File: config.mk
export PLATFORM = ihp-sg13g2
export DESIGN_NAME = opcode_call_stack
export DESIGN_NICKNAME = d
export VERILOG_FILES = /design/src/rtl/opcode_call_stack.sv
export SDC_FILE = /design/constraint.sdc
export NUM_CORES = 1
export LEC_CHECK = 0
export BUFFER_PORTS_ARGS = -buffer_cell sg13g2_buf_2
export CORE_ASPECT_RATIO = 1.4
export CORE_MARGIN = 24
export CORE_UTILIZATION = 56
export DETAILED_ROUTE_END_ITERATION = 16
export GPL_TIMING_DRIVEN = 1
export PLACE_DENSITY_LB_ADDON = 0.2
export REMOVE_ABC_BUFFERS = 1
export SYNTH_ARGS = -nofsm -noshare
export SYNTH_HDL_FRONTEND = slang
export SYNTH_SLANG_ARGS = --single-unit
File: constraint.sdc
create_clock -name clock -period 1.62 [get_ports clock]
set_clock_uncertainty 0.05 [all_clocks]
set_input_delay 0.081 -clock clock [delete_from_list [all_inputs] [get_ports clock]]
set_output_delay 0.081 -clock clock [all_outputs]
set_load 0.01 [all_outputs]
File: src/rtl/opcode_call_stack.sv
// opcode_call_stack: LIFO of saved opcodes for CALLproc/RET.
// Top of stack is combinational. Full/empty status, sticky overflow/underflow flags,
// occupancy count and high-water mark are provided for debug.
module opcode_call_stack #(
    parameter int unsigned WIDTH = 4,
    parameter int unsigned DEPTH = 8,
    localparam int unsigned CW = $clog2(DEPTH + 1)
) (
    input  logic             clock,
    input  logic             reset,
    input  logic             push,
    input  logic             pop,
    input  logic [WIDTH-1:0] write_data,
    input  logic             clear_err,
    output logic [WIDTH-1:0] read_data,
    output logic             empty,
    output logic             full,
    output logic [CW-1:0]    count,
    output logic [CW-1:0]    high_water,
    output logic             overflow,
    output logic             underflow
);

    localparam int unsigned AW = (DEPTH > 1) ? $clog2(DEPTH) : 1;
    localparam logic [CW-1:0] DepthCount = CW'(DEPTH);

    logic [WIDTH-1:0] mem_q [DEPTH];

    logic [CW-1:0]    count_q, count_d;
    logic [CW-1:0]    high_water_q, high_water_d;
    logic             overflow_q, overflow_d;
    logic             underflow_q, underflow_d;

    logic             mem_we;
    logic [AW-1:0]    mem_waddr;
    logic [AW-1:0]    top_addr;
    logic [AW-1:0]    next_addr;
    logic             is_empty;
    logic             is_full;

    assign is_empty  = (count_q == '0);
    assign is_full   = (count_q == DepthCount);
    // Only meaningful when non-empty / non-full respectively; guarded below.
    assign top_addr  = AW'(count_q - CW'(1));
    assign next_addr = AW'(count_q);

    // Next-state for count, flags, high-water and the storage write port.
    always_comb begin
        count_d     = count_q;
        overflow_d  = clear_err ? 1'b0 : overflow_q;
        underflow_d = clear_err ? 1'b0 : underflow_q;
        mem_we      = 1'b0;
        mem_waddr   = next_addr;

        if (push && pop) begin
            if (is_empty) begin
                // Pop part fails, push part still lands in slot 0.
                mem_we      = 1'b1;
                mem_waddr   = '0;
                count_d     = CW'(1);
                underflow_d = 1'b1;
            end else begin
                // Replace top in place; legal even when full.
                mem_we    = 1'b1;
                mem_waddr = top_addr;
            end
        end else if (push) begin
            if (is_full) begin
                overflow_d = 1'b1;
            end else begin
                mem_we    = 1'b1;
                mem_waddr = next_addr;
                count_d   = count_q + CW'(1);
            end
        end else if (pop) begin
            if (is_empty) begin
                underflow_d = 1'b1;
            end else begin
                count_d = count_q - CW'(1);
            end
        end

        high_water_d = (count_d > high_water_q) ? count_d : high_water_q;
    end

    // Control state with asynchronous reset.
    always_ff @(posedge clock or posedge reset) begin
        if (reset) begin
            count_q      <= '0;
            high_water_q <= '0;
            overflow_q   <= 1'b0;
            underflow_q  <= 1'b0;
        end else begin
            count_q      <= count_d;
            high_water_q <= high_water_d;
            overflow_q   <= overflow_d;
            underflow_q  <= underflow_d;
        end
    end

    // Storage array is deliberately not reset; it is hidden whenever empty.
    always_ff @(posedge clock) begin
        if (mem_we) begin
            mem_q[mem_waddr] <= write_data;
        end
    end

    assign read_data  = is_empty ? '0 : mem_q[top_addr];
    assign empty      = is_empty;
    assign full       = is_full;
    assign count      = count_q;
    assign high_water = high_water_q;
    assign overflow   = overflow_q;
    assign underflow  = underflow_q;

endmodule

==> flow_summary.json, run 1 <==
{
  "clock_path_buffers": 2,
  "grtUsageTotal_pct": 6.347,
  "tns_ps": 0,
  "stdcell_count": 339,
  "fp.dieArea_mm2": 0.01901,
  "hpwlAfterDp_um": 6589,
  "finalHoldViolCount": 0,
  "grt_pass1_vias": 2039,
  "fin_crit_ps": 1564,
  "root_buffer": "buf_4",
  "grt_max_degree": 9,
  "drtIter0Drc": 215,
  "critPathLaunchType": "flop",
  "cp_common_cell": "a221oi_1",
  "port_buffers": 24,
  "relSlewSlack_pct": 84.50,
  "sw_frac_of_total_pct": 26.96,
  "diodes": 0,
  "clkSinkCount": 42,
  "clk_pin_slew_ps": 50,
  "outcome": "complete, no violations",
  "ys_ff_latch": 42,
  "core_area_mm2": 0.007691,
  "p_int_w": 0.003075,
  "wl_per_cell_um": 24.96,
  "power.leakage_nw": 182.1,
  "p_comb_share_pct": 36.7,
  "hold_path_class": "in -> async",
  "fanout_violations": 0,
  "clock_latency_ps": 230,
  "finalCritPeriodShare_pct": 96.57,
  "slowest_delay_ps": 270,
  "r2r_slack_ps": 60,
  "clock_power_share_pct": 10.7,
  "ys_seq_area_share_pct": 45.93,
  "fin_hold_ws_ps": 36.30,
  "rr_endpoint": "high_water[0]",
  "slowest_stage": "a221oi_1",
  "reg2reg_depth": 9,
  "crit_required_ps": 1660,
  "setup_viol_count_final": 0,
  "fin_area_mm2": 0.005233,
  "synth-main-ff-cell": "dfrbpq_1",
  "avgViaCountPerCell": 5.959,
  "cap_violations": 0,
  "htreeDepth": 3,
  "overflow": 0,
  "ir_worst_vdd_mv": 5.643,
  "core.rowCount": 27,
  "numCtsBuffers": 9,
  "crit_start": "count[1]",
  "synthDistinctLibCells": 33,
  "path_class": "reg -> reg",
  "nets": 344,
  "vias": 2020,
  "grt_pass1_wl_um": 13500,
  "placed_area_mm2": 0.004941,
  "syn_inst": 239,
  "die_height_um": 153.8,
  "initial_core_util_pct": 58.24,
  "boundaryPins": 25,
  "tightest_slew_ps": 388.5,
  "tapCellCount": 0,
  "crit_chain": "buf_1 > o21ai_1 > nand3_1 > a221oi_1 > a221oi_1 > buf_2 > a221oi_1 > nor3_2 > nor4_2",
  "syn-cell-area_mm2": 0.004480,
  "switching_power_w": 0.001135,
  "synth.avg_cell_area_um2": 18.74,
  "yosysWarningCount": 1,
  "end_kind": "flop",
  "power_frac_seq_pct": 52.6,
  "area_delta_synth_final_pct": 16.81,
  "powerDensity_mw_per_mm2": 804.5,
  "drive_above_1_share_pct": 15.93,
  "slew_violations": 0,
  "gp_congestion": 0.4836,
  "die_x_um": 123.6,
  "placed_cells": 316,
  "rsz0062_at_grt": "yes",
  "r2r_start": "count[1]",
  "firstDrtPassIters": 4,
  "crit_fanout": 8,
  "grt_antenna_before_repair": 0,
  "antenna_left": 0,
  "cts_tree": "built",
  "drt-total-wl_um": 8463,
  "arrival_ps": 1600,
  "drc": 0,
  "timing.fmax_ghz": 0.6392
}
## cell families (layout without fill, tap and decap cells)
| kind of cell | Yosys count | after routing | synth area share (%) |
|---|---|---|---|
| other cells | 1 | 32 | 0.1620 |
| mux | 40 | 40 | 18.87 |
| buf+inv | 27 | 96 | 7.129 |
| xor+xnor | 2 | 2 | 0.6481 |
| flops | 42 | 42 | 45.93 |
| compound gates | 44 | 44 | 9.797 |
| simple gates | 83 | 83 | 17.46 |
## synthesized netlist by cell type, drive strengths merged, types with 4 or more instances
master | count | area share (%)
a21oi | 17 | 3.4
nand3b | 4 | 1.1
nor3 | 4 | 0.81
nor2b | 12 | 2.4
nand3 | 8 | 1.6
and2 | 9 | 1.8
mux4 | 6 | 5.1
buf | 14 | 5.5
o21ai | 15 | 3.0
nand2 | 12 | 1.9
a221oi | 4 | 1.3
dfrbpq | 42 | 46
mux2 | 34 | 14
inv | 13 | 1.7
nand2b | 7 | 1.4
a22oi | 6 | 1.5
nor2 | 11 | 1.8
## worst max-delay path, delay by kind of cell (launching register included)
| family | cells | cell delay (ps) |
|---|---|---|
| AO/OA/AOI/OAI | 4 | 630 |
| AND/OR/NAND/NOR | 3 | 320 |
| flip-flops | 1 | 220 |
| buffers and inverters | 2 | 190 |
## power groups by stage
| stage | clock [W] | sequential, W | combinational, W |
|---|---|---|---|
| detailed placement | 0 | 0.00223 | 0.00148 |
| CTS | 0.000468 | 0.00221 | 0.00150 |
| finish | 0.000451 | 0.00221 | 0.00155 |
| global placement | 0 | 0.00221 | 0.00144 |
| global route | 0.000509 | 0.00225 | 0.00172 |
| floorplan | 0 | 0.00223 | 0.000936 |
## worst max-delay path by stage
stage	end	slack [ps]	cells past startpoint
final	high_water[0]	60	9
after global routing	high_water[0]	-50	8
after detailed placement	high_water[0]	20	8
after CTS	high_water[0]	20	8
after floorplan	high_water[0]	-90	7
after global placement	high_water[1]	80	7
## state kept, by name, indices dropped and copies added, names as in the netlist
| signal | cells |
|---|---|
| count | 4 |
| high_water | 4 |
| mem_q | 32 |
| overflow | 1 |
| underflow | 1 |
## routing by layer
metal	wire length [µm]	up-vias	track usage, %	share of wire (%)
Metal1	-	1057	-	-
Metal4	410	2	0.1463	4.8
Metal2	4777	892	18.10	56
Metal3	3268	69	8.395	39
Metal5	6	-	0	0.071
## through the flow
stage	power [W]	setup slack, ps	utilization, %
after CTS	0.004176	18.56	66.74
after floorplan	0.003171	-90.14	-
after detailed placement	0.003702	15.31	64.24
after global routing	0.004477	-53.70	68.03
after global placement	0.003657	78.17	64.24
final	0.004210	55.62	68.03
## cell usage in the layout, fill, tap and decap left out, drive strengths merged
master,netlist,layout
a21o,2,2
buf,14,76
and4,1,1
a221oi,4,4
nor2,11,11
dlygate4sd3,0,1
tiehi,1,32
and3,3,3
or3,2,2
nand2,12,12
mux2,34,34
inv,13,19
nor4,3,3
o21ai,15,15
and2,9,9
nand3,8,8
dfrbpq,42,42
xor2,2,2
nand3b,4,4
or4,2,2
nor2b,12,12
mux4,6,6
a21oi,17,17
nand2b,7,7
nor3,4,4
a22oi,6,6
nand4,3,3
or2,2,2
## layout make-up
cell class	instances	area [µm²]
Clock buffer	9	130.6
Clock inverter	6	32.66
Fill cell	376	2459
Inverter	13	74.39
Multi-Input combinational cell	169	2134
Sequential cell	42	2065
Tie cell	32	232.2
Timing Repair Buffer	68	564.3
## timing repair
item,4_1_cts,5_1_grt
pin swaps,1,9
endpoints found under the setup margin,1,5
resized for setup,1,16
endpoints found under the hold margin,2,0
setup buffers,1,6
gates cloned,0,0
hold buffers,1,0
Power figures use the tool's default switching activity.
==> run 2, diff against run 1 <==
--- a/config.mk
+++ b/config.mk
@@ -5,7 +5,7 @@
 export SDC_FILE = /design/constraint.sdc
 export NUM_CORES = 1
 export LEC_CHECK = 0
-export BUFFER_PORTS_ARGS = -buffer_cell sg13g2_buf_2
+export BUFFER_PORTS_ARGS = -buffer_cell sg13g2_buf_4
 export CORE_ASPECT_RATIO = 1.4
 export CORE_MARGIN = 24
 export CORE_UTILIZATION = 56
==> flow_summary.json, run 2 (synthesis results as in run 1) <==
{
  "boundaryPins": 25,
  "core.rowCount": 27,
  "die_height_um": 153.8,
  "p_int_w": 0.003146,
  "drtIter0Drc": 82,
  "fin_hold_ws_ps": 23.57,
  "setup_viol_count_final": 0,
  "tapCellCount": 0,
  "avgViaCountPerCell": 6.033,
  "overflow": 0,
  "firstDrtPassIters": 4,
  "vias": 2039,
  "critPathTopFamily": "compound AO/OA/AOI/OAI gates",
  "fp.dieArea_mm2": 0.01901,
  "crit_required_ps": 1690,
  "route.layer.metal2.wl_um": 4877,
  "critPathLaunchType": "flop",
  "timing.final.ws_setup_ps": 87.85,
  "sw_frac_of_total_pct": 26.71,
  "ir_worst_vdd_mv": 5.090,
  "dpl_worst_slack_ps": -50.40,
  "switching_power_w": 0.001147,
  "nets": 343,
  "antenna_left": 0,
  "dr_wl_metal4_um": 293,
  "p_comb_share_pct": 37.6,
  "end_kind": "flop",
  "grt_pass1_wl_um": 13170,
  "fanout_violations": 0,
  "root_buffer": "buf_4",
  "layout_common_cells": "dfrbpq_1, mux2_1, buf_4, tiehi, buf_1",
  "htreeDepth": 3,
  "slew_violations": 0,
  "placed_cells": 315,
  "finalCritPeriodShare_pct": 94.58,
  "clock_power_share_pct": 10.6,
  "r2r_slack_ps": 90,
  "critPathBufInv": 3,
  "clkSinkCount": 42,
  "outcome": "complete, no violations",
  "drive_above_1_share_pct": 15.98,
  "final_common_cell": "dfrbpq_1",
  "hold_path_class": "in -> reg",
  "clock_latency_ps": 230,
  "postLayoutCoreUtil_pct": 69.85,
  "grtUsageTotal_pct": 6.258,
  "arrival_ps": 1600,
  "diodes": 0,
  "hpwlAfterDp_um": 6622,
  "port_buffers": 24,
  "clk_pin_slew_ps": 50,
  "timing.fmax_ghz": 0.6527,
  "gp_congestion": 0.4874,
  "slowest_delay_ps": 220,
  "numCtsBuffers": 9,
  "crit_fanout": 7,
  "tns_ps": 0,
  "drt-total-wl_um": 8413,
  "largest_reg_flops": 32,
  "powerDensity_mw_per_mm2": 799.1,
  "path_class": "reg -> reg",
  "grt_max_degree": 9,
  "crit_chain": "buf_8 > nand2b_2 > a21oi_2 > nand4_1 > a221oi_1 > buf_2 > buf_1 > nand3_1 > a21oi_1 > o21ai_1",
  "grt_antenna_before_repair": 0,
  "area_delta_synth_final_pct": 19.93,
  "relSlewSlack_pct": 83.27,
  "top_register": "mem_q",
  "drc": 0,
  "grt_pass1_vias": 2046,
  "cts_tree": "built",
  "cap_violations": 0,
  "clock_path_buffers": 2,
  "tightest_slew_ps": 419.5,
  "initial_core_util_pct": 58.24,
  "finalHoldViolCount": 0,
  "wl_per_cell_um": 24.89,
  "core_area_mm2": 0.007691,
  "fin_crit_ps": 1532,
  "die_x_um": 123.6,
  "wl_metal3_um": 3242,
  "power_frac_seq_pct": 51.8,
  "stdcell_count": 338,
  "slowest_stage": "dfrbpq_2",
  "power.leakage_nw": 174.8
}
==> run 2: cell count changes in the layout (fill, tap and decap cells not counted), sizes merged <==
cell         change
buf              -3
dlygate4sd3      +2
==> run 2: final timing paths <==
kind,startpoint,end,depth (start not counted)
worst max-delay path,count[0],high_water[2],10
worst min-delay path,write_data[2],mem_q[2][2],2
worst max register to register,count[0],high_water[2],10
worst min register to register,overflow,overflow,2
max in group asynchronous,reset,high_water[3],3
min in group asynchronous,reset,overflow,2
==> run 2: power by group through the flow <==
stage / registers [W] / clock network (W) / logic (W)
CTS: 0.00222 / 0.000470 / 0.00157
finish: 0.00222 / 0.000457 / 0.00161
global placement: 0.00222 / 0 / 0.00152
global route: 0.00226 / 0.000510 / 0.00175
detailed placement: 0.00224 / 0 / 0.00154
floorplan: 0.00223 / 0 / 0.000936
==> run 2: timing repair <==
action                     4_1_cts  5_1_grt
hold endpoints to repair         3        1
resized for setup                2       12
setup buffers                    2        4
hold buffers                     2        1
pin swaps                        2        6
setup endpoints to repair        2        4
==> run 2: through the flow <==
stage / instance area, µm² / power, W
6_report: 5372 / 0.004293
5_1_grt: 5372 / 0.004527
4_1_cts: 5285 / 0.004264
3_5_place_dp: 5068 / 0.003781
3_3_place_gp: 5068 / 0.003745
2_1_floorplan: 4460 / 0.003171
==> run 2: worst reg2reg max path: stages (launching register included) <==
cell and delay [ps]:
dfrbpq_2 220, buf_8 90, nand2b_2 120, a21oi_2 70
nand4_1 180, a221oi_1 220, buf_2 140, buf_1 90
nand3_1 90, a21oi_1 100, o21ai_1 60
==> run 2: cell type report <==
type	count	area, µm²
fillers	372	2319
multi-input cells	169	2121
flip-flops and latches	42	2065
repair buffers	67	716.7
tie cells	32	232.2
clock buffers	9	130.6
inverters	13	74.39
clock inverters	6	32.66
==> run 2: routing by layer <==
layer	share of wire, %	vias up	GRT usage (%)
Metal1	-	1057	-
Metal2	58	926	17.59
Metal3	39	56	8.487
Metal4	3.5	0	0.1220
Metal5	0	-	0
==> run 3, diff against run 2 <==
--- a/config.mk
+++ b/config.mk
@@ -7,8 +7,9 @@
 export LEC_CHECK = 0
 export BUFFER_PORTS_ARGS = -buffer_cell sg13g2_buf_4
 export CORE_ASPECT_RATIO = 1.4
-export CORE_MARGIN = 24
+export CORE_MARGIN = 25
 export CORE_UTILIZATION = 56
+export CTS_BUF_LIST = sg13g2_buf_8
 export DETAILED_ROUTE_END_ITERATION = 16
 export GPL_TIMING_DRIVEN = 1
 export PLACE_DENSITY_LB_ADDON = 0.2
==> flow_summary.json, run 3 (synthesis results as in run 1) <==
{
  "htreeDepth": 3,
  "nets": 336,
  "clock_path_buffers": 2,
  "clk_pin_slew_ps": 30,
  "power_frac_seq_pct": 49.0,
  "rr_endpoint": "high_water[0]",
  "power.leakage_nw": 172.2,
  "cts_tree": "built",
  "drtIter0Drc": 154,
  "layout_common_cells": "dfrbpq_1, mux2_1, tiehi, buf_1, buf_4",
  "reg2reg_depth": 9,
  "wl_per_cell_um": 25.92,
  "fillers": 380,
  "end_kind": "flop",
  "critPathLaunchType": "flop",
  "fanout_violations": 0,
  "cts_hold_buf": 0,
  "p_int_w": 0.003334,
  "port_buffers": 24,
  "die_height_um": 155.8,
  "vias": 2103,
  "p_comb_share_pct": 35.6,
  "clock_power_share_pct": 15.4,
  "switching_power_w": 0.001178,
  "relSlewSlack_pct": 82.35,
  "hold_path.startpoint": "clear_err",
  "boundaryPins": 25,
  "stdcell_count": 331,
  "tightest_slew_ps": 442.5,
  "die_x_um": 125.6,
  "tapCellCount": 0,
  "core_area_mm2": 0.007642,
  "gp_congestion": 0.4799,
  "ir_worst_vdd_mv": 8.891,
  "fin_crit_ps": 1537,
  "grt_max_degree": 9,
  "rsz0062_at_grt": "yes",
  "drt-total-wl_um": 8579,
  "numCtsBuffers": 9,
  "largest_reg_flops": 32,
  "initial_core_util_pct": 58.62,
  "avgViaCountPerCell": 6.353,
  "hold_path_class": "in -> reg",
  "cap_violations": 0,
  "finalCritPeriodShare_pct": 94.85,
  "powerDensity_mw_per_mm2": 840.6,
  "area_delta_synth_final_pct": 19.81,
  "grt_pass1_wl_um": 13480,
  "core.rowCount": 27,
  "drive_above_1_share_pct": 14.50,
  "hold_depth": 2,
  "arrival_ps": 1520,
  "fp.dieArea_mm2": 0.01957,
  "hpwlAfterDp_um": 6849,
  "finalHoldViolCount": 0,
  "setup_viol_count_final": 0,
  "clkSinkCount": 42,
  "r2r_start": "count[1]",
  "power_w": 0.004512,
  "firstDrtPassIters": 4,
  "grt_antenna_before_repair": 0,
  "drc": 0,
  "diodes": 0,
  "slew_violations": 0,
  "antenna_left": 0,
  "sw_frac_of_total_pct": 26.11,
  "final_common_cell": "dfrbpq_1",
  "fin_hold_ws_ps": 15.98,
  "outcome": "complete, no violations",
  "grt_pass1_vias": 2050,
  "timing.fmax_ghz": 0.6508,
  "hold_path_end": "overflow",
  "r2r_slack_ps": 80,
  "crit_required_ps": 1600,
  "overflow": 0,
  "path_class": "reg -> reg",
  "crit_fanout": 8,
  "root_buffer": "buf_8",
  "clock_latency_ps": 170,
  "top_register": "mem_q",
  "grtUsageTotal_pct": 6.329,
  "placed_cells": 313,
  "tns_ps": 0
}
[run 3: cell count changes in the layout (fill, tap and decap cells not counted), moves of 2 or more]
cell           before  now
dfrbpq_2            4    2
buf_4              33   26
buf_2               7    3
dfrbpq_1           38   40
dlygate4sd3_1       3    0
buf_8               1    9
[run 3: layout make-up]
type	count	area [µm²]	area share, %
multi-input combinational	169	2125	39.59
sequential	42	2061	38.40
timing repair buffer	60	629.6	11.73
tie	32	232.2	4.327
clock buffer	9	212.3	3.955
inverter	13	74.39	1.386
clock inverter	6	32.66	0.6085
[run 3: per-stage QoR]
| step | setup slack, ps | util [%] | cell area, µm² |
|---|---|---|---|
| 3_5_place_dp | -13.65 | 66.14 | 5055 |
| 2_1_floorplan | -90.14 | - | 4460 |
| 6_report | 83.43 | 70.23 | 5367 |
| 5_1_grt | -47.16 | 70.23 | 5367 |
| 4_1_cts | 4.208 | 69.47 | 5309 |
| 3_3_place_gp | 103.6 | 66.14 | 5055 |
[run 3: timing repair]
item	4_1_cts	5_1_grt
pin swaps	1	4
endpoints found under the setup margin	2	4
resized for setup	0	9
setup buffers	1	2
[run 3: critical path, stage by stage (launching register included)]
cell      delay, ps
dfrbpq_2        220
buf_1           140
nor2_1          120
nand3b_1        160
a21o_1          160
and3_1          110
a221oi_1        130
buf_2           130
nor3_1           50
nor4_2          130
[run 3: layer usage]
| layer | track usage (%) | vias to the layer above | wire, µm |
|---|---|---|---|
| Metal5 | 0 | - | 28 |
| Metal1 | - | 1047 | - |
| Metal2 | 18.16 | 953 | 4650 |
| Metal4 | 0.3354 | 2 | 678 |
| Metal3 | 8.115 | 101 | 3222 |
[run 3: power by group through the flow]
| stage | Combinational [W] | Sequential, W | Clock [W] |
|---|---|---|---|
| 2_1_floorplan | 0.000936 | 0.00223 | 0 |
| 3_3_place_gp | 0.00154 | 0.00221 | 0 |
| 3_5_place_dp | 0.00157 | 0.00223 | 0 |
| 4_1_cts | 0.00158 | 0.00221 | 0.000710 |
| 5_1_grt | 0.00176 | 0.00225 | 0.000757 |
| 6_report | 0.00161 | 0.00221 | 0.000694 |
[run 3: worst max-delay path by stage]
stage	from	slack, ps	endpoint	cells after the start
6_report	count[1]	80	high_water[0]	9
3_3_place_gp	count[1]	100	high_water[0]	8
3_5_place_dp	count[0]	-10	high_water[0]	8
2_1_floorplan	count[1]	-90	high_water[0]	7
5_1_grt	count[1]	-50	high_water[0]	9
4_1_cts	count[0]	4	high_water[0]	9
